<file path="config.mk">
export PLATFORM = ihp-sg13g2
export DESIGN_NAME = branch_resolve_unit_flat
export DESIGN_NICKNAME = d
export VERILOG_FILES = /design/src/rtl/branch_resolve_unit_if.sv /design/src/rtl/branch_resolve_unit.sv /design/src/flat_wrapper.sv
export SDC_FILE = /design/constraint.sdc
export NUM_CORES = 1
export LEC_CHECK = 0
export BUFFER_PORTS_ARGS = -buffer_cell sg13g2_buf_2
export CORE_UTILIZATION = 55
export DETAILED_ROUTE_END_ITERATION = 16
export GPL_ROUTABILITY_DRIVEN = 0
export GPL_TIMING_DRIVEN = 0
export PLACE_DENSITY = 0.82
export SLEW_MARGIN = 20
export SYNTH_ARGS = -nofsm -noshare
export SYNTH_HDL_FRONTEND = slang
export SYNTH_SLANG_ARGS = --single-unit
</file>
<file path="constraint.sdc">
create_clock -name clk -period 5.45 [get_ports clk]
set_clock_uncertainty 0.2 [all_clocks]
set_input_delay 0.2725 -clock clk [delete_from_list [all_inputs] [get_ports clk]]
set_output_delay 0.2725 -clock clk [all_outputs]
set_load 0.005 [all_outputs]
</file>
<file path="src/rtl/branch_resolve_unit_if.sv">
// ============================================================================
// branch_resolve_unit_if : op/result bundle between decode, resolver and fetch
// Rev 1.0
// ============================================================================
`default_nettype none

interface branch_resolve_unit_if #(
   parameter int XLEN  = 32,
   parameter int CNT_W = 32
);
   logic             in_valid;
   logic             in_ready;
   logic             is_branch;
   logic             is_jal;
   logic             is_jalr;
   logic [2:0]       funct3;
   logic             br_eq;
   logic             br_lt;
   logic             br_ltu;
   logic [XLEN-1:0]  pc;
   logic [XLEN-1:0]  imm;
   logic [XLEN-1:0]  rs1;
   logic             pred_taken;
   logic             out_valid;
   logic             out_ready;
   logic             taken;
   logic [XLEN-1:0]  target;
   logic             illegal;
   logic             redirect;
   logic [XLEN-1:0]  redirect_pc;
   logic             flush;
   logic [CNT_W-1:0] br_count;
   logic [CNT_W-1:0] mispred_count;

   modport master (
      output in_valid, is_branch, is_jal, is_jalr, funct3, br_eq, br_lt, br_ltu,
             pc, imm, rs1, pred_taken, out_ready,
      input  in_ready, out_valid, taken, target, illegal, redirect, redirect_pc,
             flush, br_count, mispred_count
   );

   modport slave (
      input  in_valid, is_branch, is_jal, is_jalr, funct3, br_eq, br_lt, br_ltu,
             pc, imm, rs1, pred_taken, out_ready,
      output in_ready, out_valid, taken, target, illegal, redirect, redirect_pc,
             flush, br_count, mispred_count
   );
endinterface

`default_nettype wire

</file>
<file path="src/rtl/branch_resolve_unit.sv">
// ============================================================================
// branch_resolve_unit : resolves branch/jump direction+target, redirects and
// flushes fetch on mispredict. Rev 1.0
// ============================================================================
`default_nettype none

module branch_resolve_unit #(
   parameter int XLEN         = 32,
   parameter int FLUSH_CYCLES = 2,
   parameter int CNT_W        = 32
) (
   input  wire logic            clk,
   input  wire logic            rst,
   branch_resolve_unit_if.slave bus
);
   localparam int FCW = (FLUSH_CYCLES > 1) ? $clog2(FLUSH_CYCLES + 1) : 1;
   localparam logic [FCW-1:0]   C_FLUSH_LOAD = FCW'(FLUSH_CYCLES);
   localparam logic [FCW-1:0]   C_FCNT_ONE   = FCW'(1);
   localparam logic [XLEN-1:0]  C_FOUR       = XLEN'(4);
   localparam logic [CNT_W-1:0] C_CNT_ONE    = CNT_W'(1);
   localparam logic [CNT_W-1:0] C_CNT_MAX    = '1;

   typedef enum logic [0:0] {
      ST_RUN   = 1'b0,
      ST_FLUSH = 1'b1
   } state_t;

   state_t           r_state;
   logic [FCW-1:0]   r_flush_cnt;
   logic             r_out_valid;
   logic             r_taken;
   logic [XLEN-1:0]  r_target;
   logic             r_illegal;
   logic             r_redirect;
   logic [XLEN-1:0]  r_redirect_pc;
   logic             r_flush;
   logic [CNT_W-1:0] r_br_count;
   logic [CNT_W-1:0] r_mispred_count;

   logic             w_in_ready;
   logic             w_accept;
   logic             w_is_cti;
   logic             w_taken;
   logic             w_illegal;
   logic             w_mispred;
   logic [XLEN-1:0]  w_pc4;
   logic [XLEN-1:0]  w_pc_imm;
   logic [XLEN-1:0]  w_rs1_imm;
   logic [XLEN-1:0]  w_target;

   assign w_in_ready = (r_state == ST_RUN) && (!r_out_valid || bus.out_ready);
   assign w_accept   = bus.in_valid && w_in_ready;
   assign w_is_cti   = bus.is_jalr || bus.is_jal || bus.is_branch;
   assign w_pc4      = bus.pc + C_FOUR;
   assign w_pc_imm   = bus.pc + bus.imm;
   assign w_rs1_imm  = bus.rs1 + bus.imm;

   always_comb begin
      w_taken   = 1'b0;
      w_illegal = 1'b0;
      w_mispred = 1'b0;
      w_target  = w_pc4;
      if (bus.is_jalr) begin
         w_taken   = 1'b1;
         w_target  = {w_rs1_imm[XLEN-1:1], 1'b0};
         // no target predictor, so every JALR refetches
         w_mispred = 1'b1;
      end else if (bus.is_jal) begin
         w_taken   = 1'b1;
         w_target  = w_pc_imm;
         w_mispred = !bus.pred_taken;
      end else if (bus.is_branch) begin
         w_target = w_pc_imm;
         case (bus.funct3)
            3'b000:  w_taken = bus.br_eq;
            3'b001:  w_taken = !bus.br_eq;
            3'b100:  w_taken = bus.br_lt;
            3'b101:  w_taken = !bus.br_lt;
            3'b110:  w_taken = bus.br_ltu;
            3'b111:  w_taken = !bus.br_ltu;
            default: w_illegal = 1'b1;
         endcase
         w_mispred = (w_taken != bus.pred_taken);
      end
   end

   always_ff @(posedge clk or posedge rst) begin
      if (rst) begin
         r_state         <= ST_RUN;
         r_flush_cnt     <= '0;
         r_out_valid     <= 1'b0;
         r_taken         <= 1'b0;
         r_target        <= '0;
         r_illegal       <= 1'b0;
         r_redirect      <= 1'b0;
         r_redirect_pc   <= '0;
         r_flush         <= 1'b0;
         r_br_count      <= '0;
         r_mispred_count <= '0;
      end else begin
         r_redirect <= 1'b0;
         if (w_accept) begin
            r_out_valid   <= 1'b1;
            r_taken       <= w_taken;
            r_target      <= w_target;
            r_illegal     <= w_illegal;
            r_redirect_pc <= w_taken ? w_target : w_pc4;
            if (w_is_cti && (r_br_count != C_CNT_MAX))
               r_br_count <= r_br_count + C_CNT_ONE;
            if (w_mispred) begin
               r_redirect <= 1'b1;
               if (r_mispred_count != C_CNT_MAX)
                  r_mispred_count <= r_mispred_count + C_CNT_ONE;
               if (FLUSH_CYCLES != 0) begin
                  r_state     <= ST_FLUSH;
                  r_flush     <= 1'b1;
                  r_flush_cnt <= C_FLUSH_LOAD;
               end
            end
         end else if (r_out_valid && bus.out_ready) begin
            r_out_valid <= 1'b0;
         end

         // accept is impossible in FLUSH, so this never races the load above
         if (r_state == ST_FLUSH) begin
            if (r_flush_cnt <= C_FCNT_ONE) begin
               r_state     <= ST_RUN;
               r_flush     <= 1'b0;
               r_flush_cnt <= '0;
            end else begin
               r_flush_cnt <= r_flush_cnt - C_FCNT_ONE;
            end
         end
      end
   end

   assign bus.in_ready      = w_in_ready;
   assign bus.out_valid     = r_out_valid;
   assign bus.taken         = r_taken;
   assign bus.target        = r_target;
   assign bus.illegal       = r_illegal;
   assign bus.redirect      = r_redirect;
   assign bus.redirect_pc   = r_redirect_pc;
   assign bus.flush         = r_flush;
   assign bus.br_count      = r_br_count;
   assign bus.mispred_count = r_mispred_count;

endmodule

`default_nettype wire

</file>
<file path="src/flat_wrapper.sv">
// flat-port wrapper written by rule: the top's interface ports become plain ports
module branch_resolve_unit_flat 
#(
   parameter int XLEN         = 32,
   parameter int FLUSH_CYCLES = 2,
   parameter int CNT_W        = 32
)
  (clk, rst, bus_in_valid, bus_is_branch, bus_is_jal, bus_is_jalr, bus_funct3, bus_br_eq, bus_br_lt, bus_br_ltu, bus_pc, bus_imm, bus_rs1, bus_pred_taken, bus_out_ready, bus_in_ready, bus_out_valid, bus_taken, bus_target, bus_illegal, bus_redirect, bus_redirect_pc, bus_flush, bus_br_count, bus_mispred_count);
  branch_resolve_unit_if #(.XLEN(XLEN), .CNT_W(CNT_W)) bus_i ();
  input  wire logic clk;
  input  wire logic rst;
  input wire logic [$bits(bus_i.in_valid)-1:0] bus_in_valid;
  input wire logic [$bits(bus_i.is_branch)-1:0] bus_is_branch;
  input wire logic [$bits(bus_i.is_jal)-1:0] bus_is_jal;
  input wire logic [$bits(bus_i.is_jalr)-1:0] bus_is_jalr;
  input wire logic [$bits(bus_i.funct3)-1:0] bus_funct3;
  input wire logic [$bits(bus_i.br_eq)-1:0] bus_br_eq;
  input wire logic [$bits(bus_i.br_lt)-1:0] bus_br_lt;
  input wire logic [$bits(bus_i.br_ltu)-1:0] bus_br_ltu;
  input wire logic [$bits(bus_i.pc)-1:0] bus_pc;
  input wire logic [$bits(bus_i.imm)-1:0] bus_imm;
  input wire logic [$bits(bus_i.rs1)-1:0] bus_rs1;
  input wire logic [$bits(bus_i.pred_taken)-1:0] bus_pred_taken;
  input wire logic [$bits(bus_i.out_ready)-1:0] bus_out_ready;
  output wire logic [$bits(bus_i.in_ready)-1:0] bus_in_ready;
  output wire logic [$bits(bus_i.out_valid)-1:0] bus_out_valid;
  output wire logic [$bits(bus_i.taken)-1:0] bus_taken;
  output wire logic [$bits(bus_i.target)-1:0] bus_target;
  output wire logic [$bits(bus_i.illegal)-1:0] bus_illegal;
  output wire logic [$bits(bus_i.redirect)-1:0] bus_redirect;
  output wire logic [$bits(bus_i.redirect_pc)-1:0] bus_redirect_pc;
  output wire logic [$bits(bus_i.flush)-1:0] bus_flush;
  output wire logic [$bits(bus_i.br_count)-1:0] bus_br_count;
  output wire logic [$bits(bus_i.mispred_count)-1:0] bus_mispred_count;
  assign bus_i.in_valid = bus_in_valid;
  assign bus_i.is_branch = bus_is_branch;
  assign bus_i.is_jal = bus_is_jal;
  assign bus_i.is_jalr = bus_is_jalr;
  assign bus_i.funct3 = bus_funct3;
  assign bus_i.br_eq = bus_br_eq;
  assign bus_i.br_lt = bus_br_lt;
  assign bus_i.br_ltu = bus_br_ltu;
  assign bus_i.pc = bus_pc;
  assign bus_i.imm = bus_imm;
  assign bus_i.rs1 = bus_rs1;
  assign bus_i.pred_taken = bus_pred_taken;
  assign bus_i.out_ready = bus_out_ready;
  assign bus_in_ready = bus_i.in_ready;
  assign bus_out_valid = bus_i.out_valid;
  assign bus_taken = bus_i.taken;
  assign bus_target = bus_i.target;
  assign bus_illegal = bus_i.illegal;
  assign bus_redirect = bus_i.redirect;
  assign bus_redirect_pc = bus_i.redirect_pc;
  assign bus_flush = bus_i.flush;
  assign bus_br_count = bus_i.br_count;
  assign bus_mispred_count = bus_i.mispred_count;
  branch_resolve_unit #(.XLEN(XLEN), .FLUSH_CYCLES(FLUSH_CYCLES), .CNT_W(CNT_W)) u_core (.clk(clk), .rst(rst), .bus(bus_i));
endmodule
</file>
* Word level (Yosys, flattened, before mapping) *
Cells that the tools add are included.
W data, S select, Z words.

word-level totals
  register bits = 136
  input bits = 110
  output and inout port bits = 134
  word-level logic and storage cells = 81

operators by class
  $add $sub $neg = 6
  $lt $le $gt $ge = 1
  equal/unequal tests = 8
  multiplexer cells = 34
  bitwise logic cells = 1
  reduce and logical (&&, ||, !) cells = 20

operator list
  kind                     number
  $mux W32                 4
  $add A32 B1 Y32 const B  2
  $add A32 B32 Y32         2
  $ne A32 B32 Y1 const B   2
  $add A32 B3 Y32 const B  1
  $mux W1                  25
  $eq A3 B3 Y1 const B     4
  $mux W2                  4
  $pmux W1 S6              1
  $reduce_bool A2 Y1       3
  $reduce_or A6 Y1         1
  $logic_not A1 Y1         5
  $logic_and A1 B1 Y1      4
  $reduce_and A2 Y1        2
  $eq A3 B1 Y1 const B     1
  $logic_not A3 Y1         1
  $logic_or A1 B1 Y1       3
  $reduce_and A3 Y1        1
  $le A2 B1 Y1 const B     1
  $sub A2 B1 Y2 const B    1
  $ne A1 B1 Y1             1
  $not A1 Y1               1

* Depth between registers and ports, before layout *
  depth in word-level cells = 13
  mapped depth = 17

* Worst setup path before layout *
OpenSTA, ideal clock, no wires.

  kind = input port to flip-flop
  start point = input bus_pc[4]
  end point = register u_core.r_target[30], in the netlist u_core.bus.target[30]
  arrival time = 2.018 ns
  required time = 5.123 ns
  slack = 3.105 ns
  stages on the path = 17
  path through = buf_4 and4_1 buf_2 and2_1 buf_2 and2_1 buf_2 and2_1 buf_8 nand3_1 nor3_2 and4_2 nand2_2 xor2_1 a21oi_2 o21ai_1 o21ai_1

between the ends
  longest elaborated chain between the ends = 4
  elaborated cells on any way between the ends = 5
  those cells by class = add/sub: 2; mux: 3

RTL lines
  element                                                     RTL line                                              source
  from (decl)                                                 flat_wrapper.sv:20                                    input wire logic [$bits(bus_i.pc)-1:0] bus_pc;
  $add A32 B3 Y32 / $add A32 B32 Y32 (equally long branches)  branch_resolve_unit.sv:54, branch_resolve_unit.sv:55
  $mux W32                                                    branch_resolve_unit.sv:72                             end else if (bus.is_branch) begin
  $mux W32 (*)                                                branch_resolve_unit.sv:68                             end else if (bus.is_jal) begin
  $mux W32 (*)                                                branch_resolve_unit.sv:63                             if (bus.is_jalr) begin
  to (signal assigned)                                        branch_resolve_unit.sv:105                            r_target <= w_target;
  to (decl)                                                   branch_resolve_unit.sv:32                             logic [XLEN-1:0] r_target;

Every way passes the cells marked *; elsewhere a longest branch is shown, timed or not.
A chain may end at the register's enable or synchronous reset.

* Worst setup path in the final report *
  start point = input bus_out_ready
  end point = register u_core.r_br_count[24], in the netlist u_core.bus.br_count[24]

between the ends
  longest elaborated chain between the ends = 4

RTL lines
  element                      RTL line                    source
  from (decl)                  flat_wrapper.sv:24          input wire logic [$bits(bus_i.out_ready)-1:0] bus_out_ready;
  $logic_or A1 B1 Y1           branch_resolve_unit.sv:51   assign w_in_ready = (r_state == ST_RUN) && (!r_out_valid || bus.out_ready);
  $logic_and A1 B1 Y1          branch_resolve_unit.sv:51
  $logic_and A1 B1 Y1          branch_resolve_unit.sv:52   assign w_accept = bus.in_valid && w_in_ready;
  $reduce_and A2 Y1 (no line)  n/a
  to (signal assigned)         branch_resolve_unit.sv:109  r_br_count <= r_br_count + C_CNT_ONE;
  to (decl)                    branch_resolve_unit.sv:37   logic [CNT_W-1:0] r_br_count;

Every way passes these cells.

==> reports/results.tsv <==
metric	value	unit
Distinct cells, synth	37	
number of detailed-route iterations in the first pass	5	
final routed DRC violation total	0	
CP top delay family	simple AND/OR/NAND/NOR gates	
inserted tap cell count	0	
minimum period implied by the final worst setup slack	3.01	ns
Static Leak	866	nW
synthesized area per cell	13.9	sq um
Worst EP arrival	3.04	ns
Layout Nets	1812	
Layout area overhead	20.0	%
biggest cell delay along the critical path	0.34	ns
pins over their fanout limit	1	
Max transition margin	0.816	
maxcap violations	0	
clock edge transition at the registers on the reported setup and hold paths	0.03	ns
worst voltage drop across the vdd grid	0.00326	V
sort of element at the start of the critical path	input port	
total number of placement rows	49	
number of clock sinks	136	
starting density of the core	0.557	
final period utilization	0.553	
top achievable clock speed	0.332	GHz
number of CTS-inserted buffers	49	
Final Slew Violations	0	
pin count of the biggest net entering global routing	17	
power per standard cell area	177	mW/mm^2
Sequential Power Share	0.460	
Critical Path Slowest Stage Cell	sg13g2_dlygate4sd3_1	
Mapped Nets	1498	
post-synthesis cell area	0.0193	sq mm
GRT overflow	0	
number of port buffers	178	
clock root buffer	sg13g2_buf_8	
ordered list of cells on the worst path	dlygate4sd3_1 -> buf_2 -> inv_1 -> a21oi_1 -> and2_1 -> buf_4 -> buf_1 -> nand2_1 -> a21o_1 -> nor3_1 -> and2_1 -> buf_1 -> and4_1 -> buf_2 -> nand2_1 -> nor3_1 -> xor2_1	
Hold Violations, Final	0	
Hold-fix buffers, CTS	8	
number of top-level pins	244	
worst hold-check path type	input port to register	
transition at the pin with the smallest max-transition slack	0.461	ns
Bufs on Longest Clock Path	3	
peak fanout along the critical path	8	
CTS H-tree lvls	5	
Setup Total Neg Slack	0	ns
number of nets with antenna violations after detailed routing	0	
total power consumption of the routed design	4.09	mW
switching power of the nets	1.04	mW
Switching Share	0.254	
Die W	222	um
total global routing track utilization	0.138	
number of design-rule violations left by the first detailed-router iteration	819	
insertion delay of the later-clocked pin in the worst-skew pair	0.37	ns
Cell Count Post-Placement	1643	
outcome	finished, violations left	
core area	0.0346	sq mm
post-synthesis sequential area ratio	0.346	
gate count after technology mapping	1388	
overall die area	0.0493	sq mm
die span in y	222	um
relative contribution of combinational cells to total power	0.235	
vias in the first global route	10900	
HPWL after detailed placement	41900	um
n_diodes	0	
failing checks	fanout limit	
setup repair after global routing missed its margin	false	
antenna violations before repair	0	
per-cell via count in the routed design	6.65	
ratio of cells with drive above 1 in the final layout	0.163	
Worst setup EP type	register	
total setup buffers inserted after CTS	0	
share of total power in the clock network	0.306	
cells resized by post-CTS repair	0	
total number of yosys warnings	1	
internal power	3.05	mW
Post-synth top flop	sg13g2_dfrbpq_1	
drt wl/cell	31.0	um
clock tree from TritonCTS	built	
first-pass GRT wire length	78400	um
CP required	5.48	ns
Routed WL	52900	um
total number of vias	11400	
non-filler instance count after layout	1708	
setup violators final	0	
Final Util	0.668	
number of storage elements in the synthesis netlist	136	
worst setup path class	input port to register	
buffers and inverters on the worst path	7	
-- state kept, by name, summed over array words and instances, names as in the netlist --
register,flops
u_core.bus.br_count,32
u_core.bus.flush,1
u_core.bus.illegal,1
u_core.bus.mispred_count,32
u_core.bus.out_valid,1
u_core.bus.redirect,1
u_core.bus.redirect_pc,32
u_core.bus.taken,1
u_core.bus.target,32
u_core.r_flush_cnt,2
u_core.r_state,1
-- layer usage --
metal / wire, um / track usage / vias to the layer above
Metal1: - / - / 5476
Metal3: 23100 / 0.213 / 564
Metal5: 77 / 0 / -
Metal2: 25000 / 0.337 / 5310
Metal4: 4670 / 0.0178 / 16
-- metrics by stage --
step	instance area, sq um	worst slack (ns)	hold slack [ns]
CTS	23100	2.46	0.00781
global route	23100	2.23	0.0201
floorplan	19300	2.45	0.0698
detailed placement	21400	2.52	0.0757
finish	23100	2.44	0.0182
global placement	20900	1.61	0.0725
-- cell type report --
| cell class | instances | area, sq um |
|---|---|---|
| multi-input cells | 1065 | 11200 |
| fillers | 1739 | 11500 |
| repair buffers | 263 | 2300 |
| flip-flops and latches | 136 | 6660 |
| inverters | 63 | 343 |
| clock inverters | 8 | 43.5 |
| clock buffers | 49 | 1500 |
| plain buffers | 124 | 1090 |
-- worst min-delay path: stages --
cell	delay [ns]
sg13g2_buf_1	0.08
sg13g2_a21o_1	0.14
sg13g2_a22oi_1	0.06
-- cells in the final DEF (no fill, tap or decap), drive strengths merged --
| cell | count |
|---|---|
| a21oi | 75 |
| nor2b | 12 |
| xor2 | 59 |
| a221oi | 42 |
| nand3 | 46 |
| and4 | 11 |
| and3 | 12 |
| or2 | 20 |
| inv | 71 |
| or4 | 3 |
| dlygate4sd3 | 8 |
| a21o | 43 |
| xnor2 | 139 |
| buf | 428 |
| nor4 | 10 |
| nor2 | 127 |
| mux2 | 24 |
| a22oi | 33 |
| nand2b | 13 |
| and2 | 34 |
| nor3 | 40 |
| nand3b | 3 |
| nand2 | 157 |
| dfrbpq | 136 |
| o21ai | 131 |
| or3 | 7 |
| nand4 | 24 |
-- cell usage after synthesis (7+ instances only) --
| library cell | instances | area, sq um |
|---|---|---|
| sg13g2_xnor2_1 | 139 | 2020 |
| sg13g2_nand2b_1 | 13 | 118 |
| sg13g2_or2_1 | 20 | 181 |
| sg13g2_nor2_1 | 126 | 914 |
| sg13g2_a22oi_1 | 33 | 358 |
| sg13g2_nor2b_1 | 11 | 99.8 |
| sg13g2_and4_1 | 10 | 145 |
| sg13g2_and3_1 | 12 | 152 |
| sg13g2_a21oi_1 | 73 | 662 |
| sg13g2_buf_1 | 84 | 610 |
| sg13g2_nand4_1 | 24 | 261 |
| sg13g2_o21ai_1 | 131 | 1190 |
| sg13g2_a21o_1 | 43 | 546 |
| sg13g2_a221oi_1 | 42 | 610 |
| sg13g2_dfrbpq_1 | 136 | 6660 |
| sg13g2_and2_1 | 34 | 308 |
| sg13g2_or3_1 | 7 | 88.9 |
| sg13g2_mux2_1 | 24 | 435 |
| sg13g2_buf_2 | 31 | 281 |
| sg13g2_inv_1 | 63 | 343 |
| sg13g2_nand2_1 | 156 | 1130 |
| sg13g2_nor3_1 | 36 | 327 |
| sg13g2_nor4_1 | 9 | 98.0 |
| sg13g2_xor2_1 | 59 | 856 |
| sg13g2_nand3_1 | 46 | 417 |
-- kinds of logic (layout without fill, tap and decap cells) --
group | count (synthesis) | after routing | synth area share
xor+xnor | 198 | 198 | 0.149
mux | 24 | 24 | 0.0226
compound gates | 324 | 324 | 0.176
flops | 136 | 136 | 0.346
buf+inv | 187 | 507 | 0.0743
simple gates | 519 | 519 | 0.232
-- final timing paths --
kind	from	end	slack (ns)	cells past startpoint
setup / recovery	bus_out_ready	u_core.bus.br_count[24]	2.44	17
hold / removal	bus_imm[23]	u_core.bus.target[23]	0.02	3
setup reg to reg	u_core.r_state	u_core.bus.br_count[24]	2.61	14
hold reg to reg	u_core.bus.redirect_pc[5]	u_core.bus.redirect_pc[5]	0.08	2
max in group asynchronous	rst	u_core.bus.br_count[16]	4.17	6
min in group asynchronous	rst	u_core.bus.target[27]	0.25	4
-- power groups by stage --
stage | Sequential, mW | Clock (mW) | Combinational [mW]
finish | 1.88 | 1.25 | 0.959
global route | 1.90 | 1.29 | 1.04
detailed placement | 1.89 | 0 | 0.943
global placement | 1.90 | 0 | 0.894
floorplan | 1.86 | 0 | 0.498
CTS | 1.88 | 1.25 | 0.953
(Power assumes the default switching activity.)
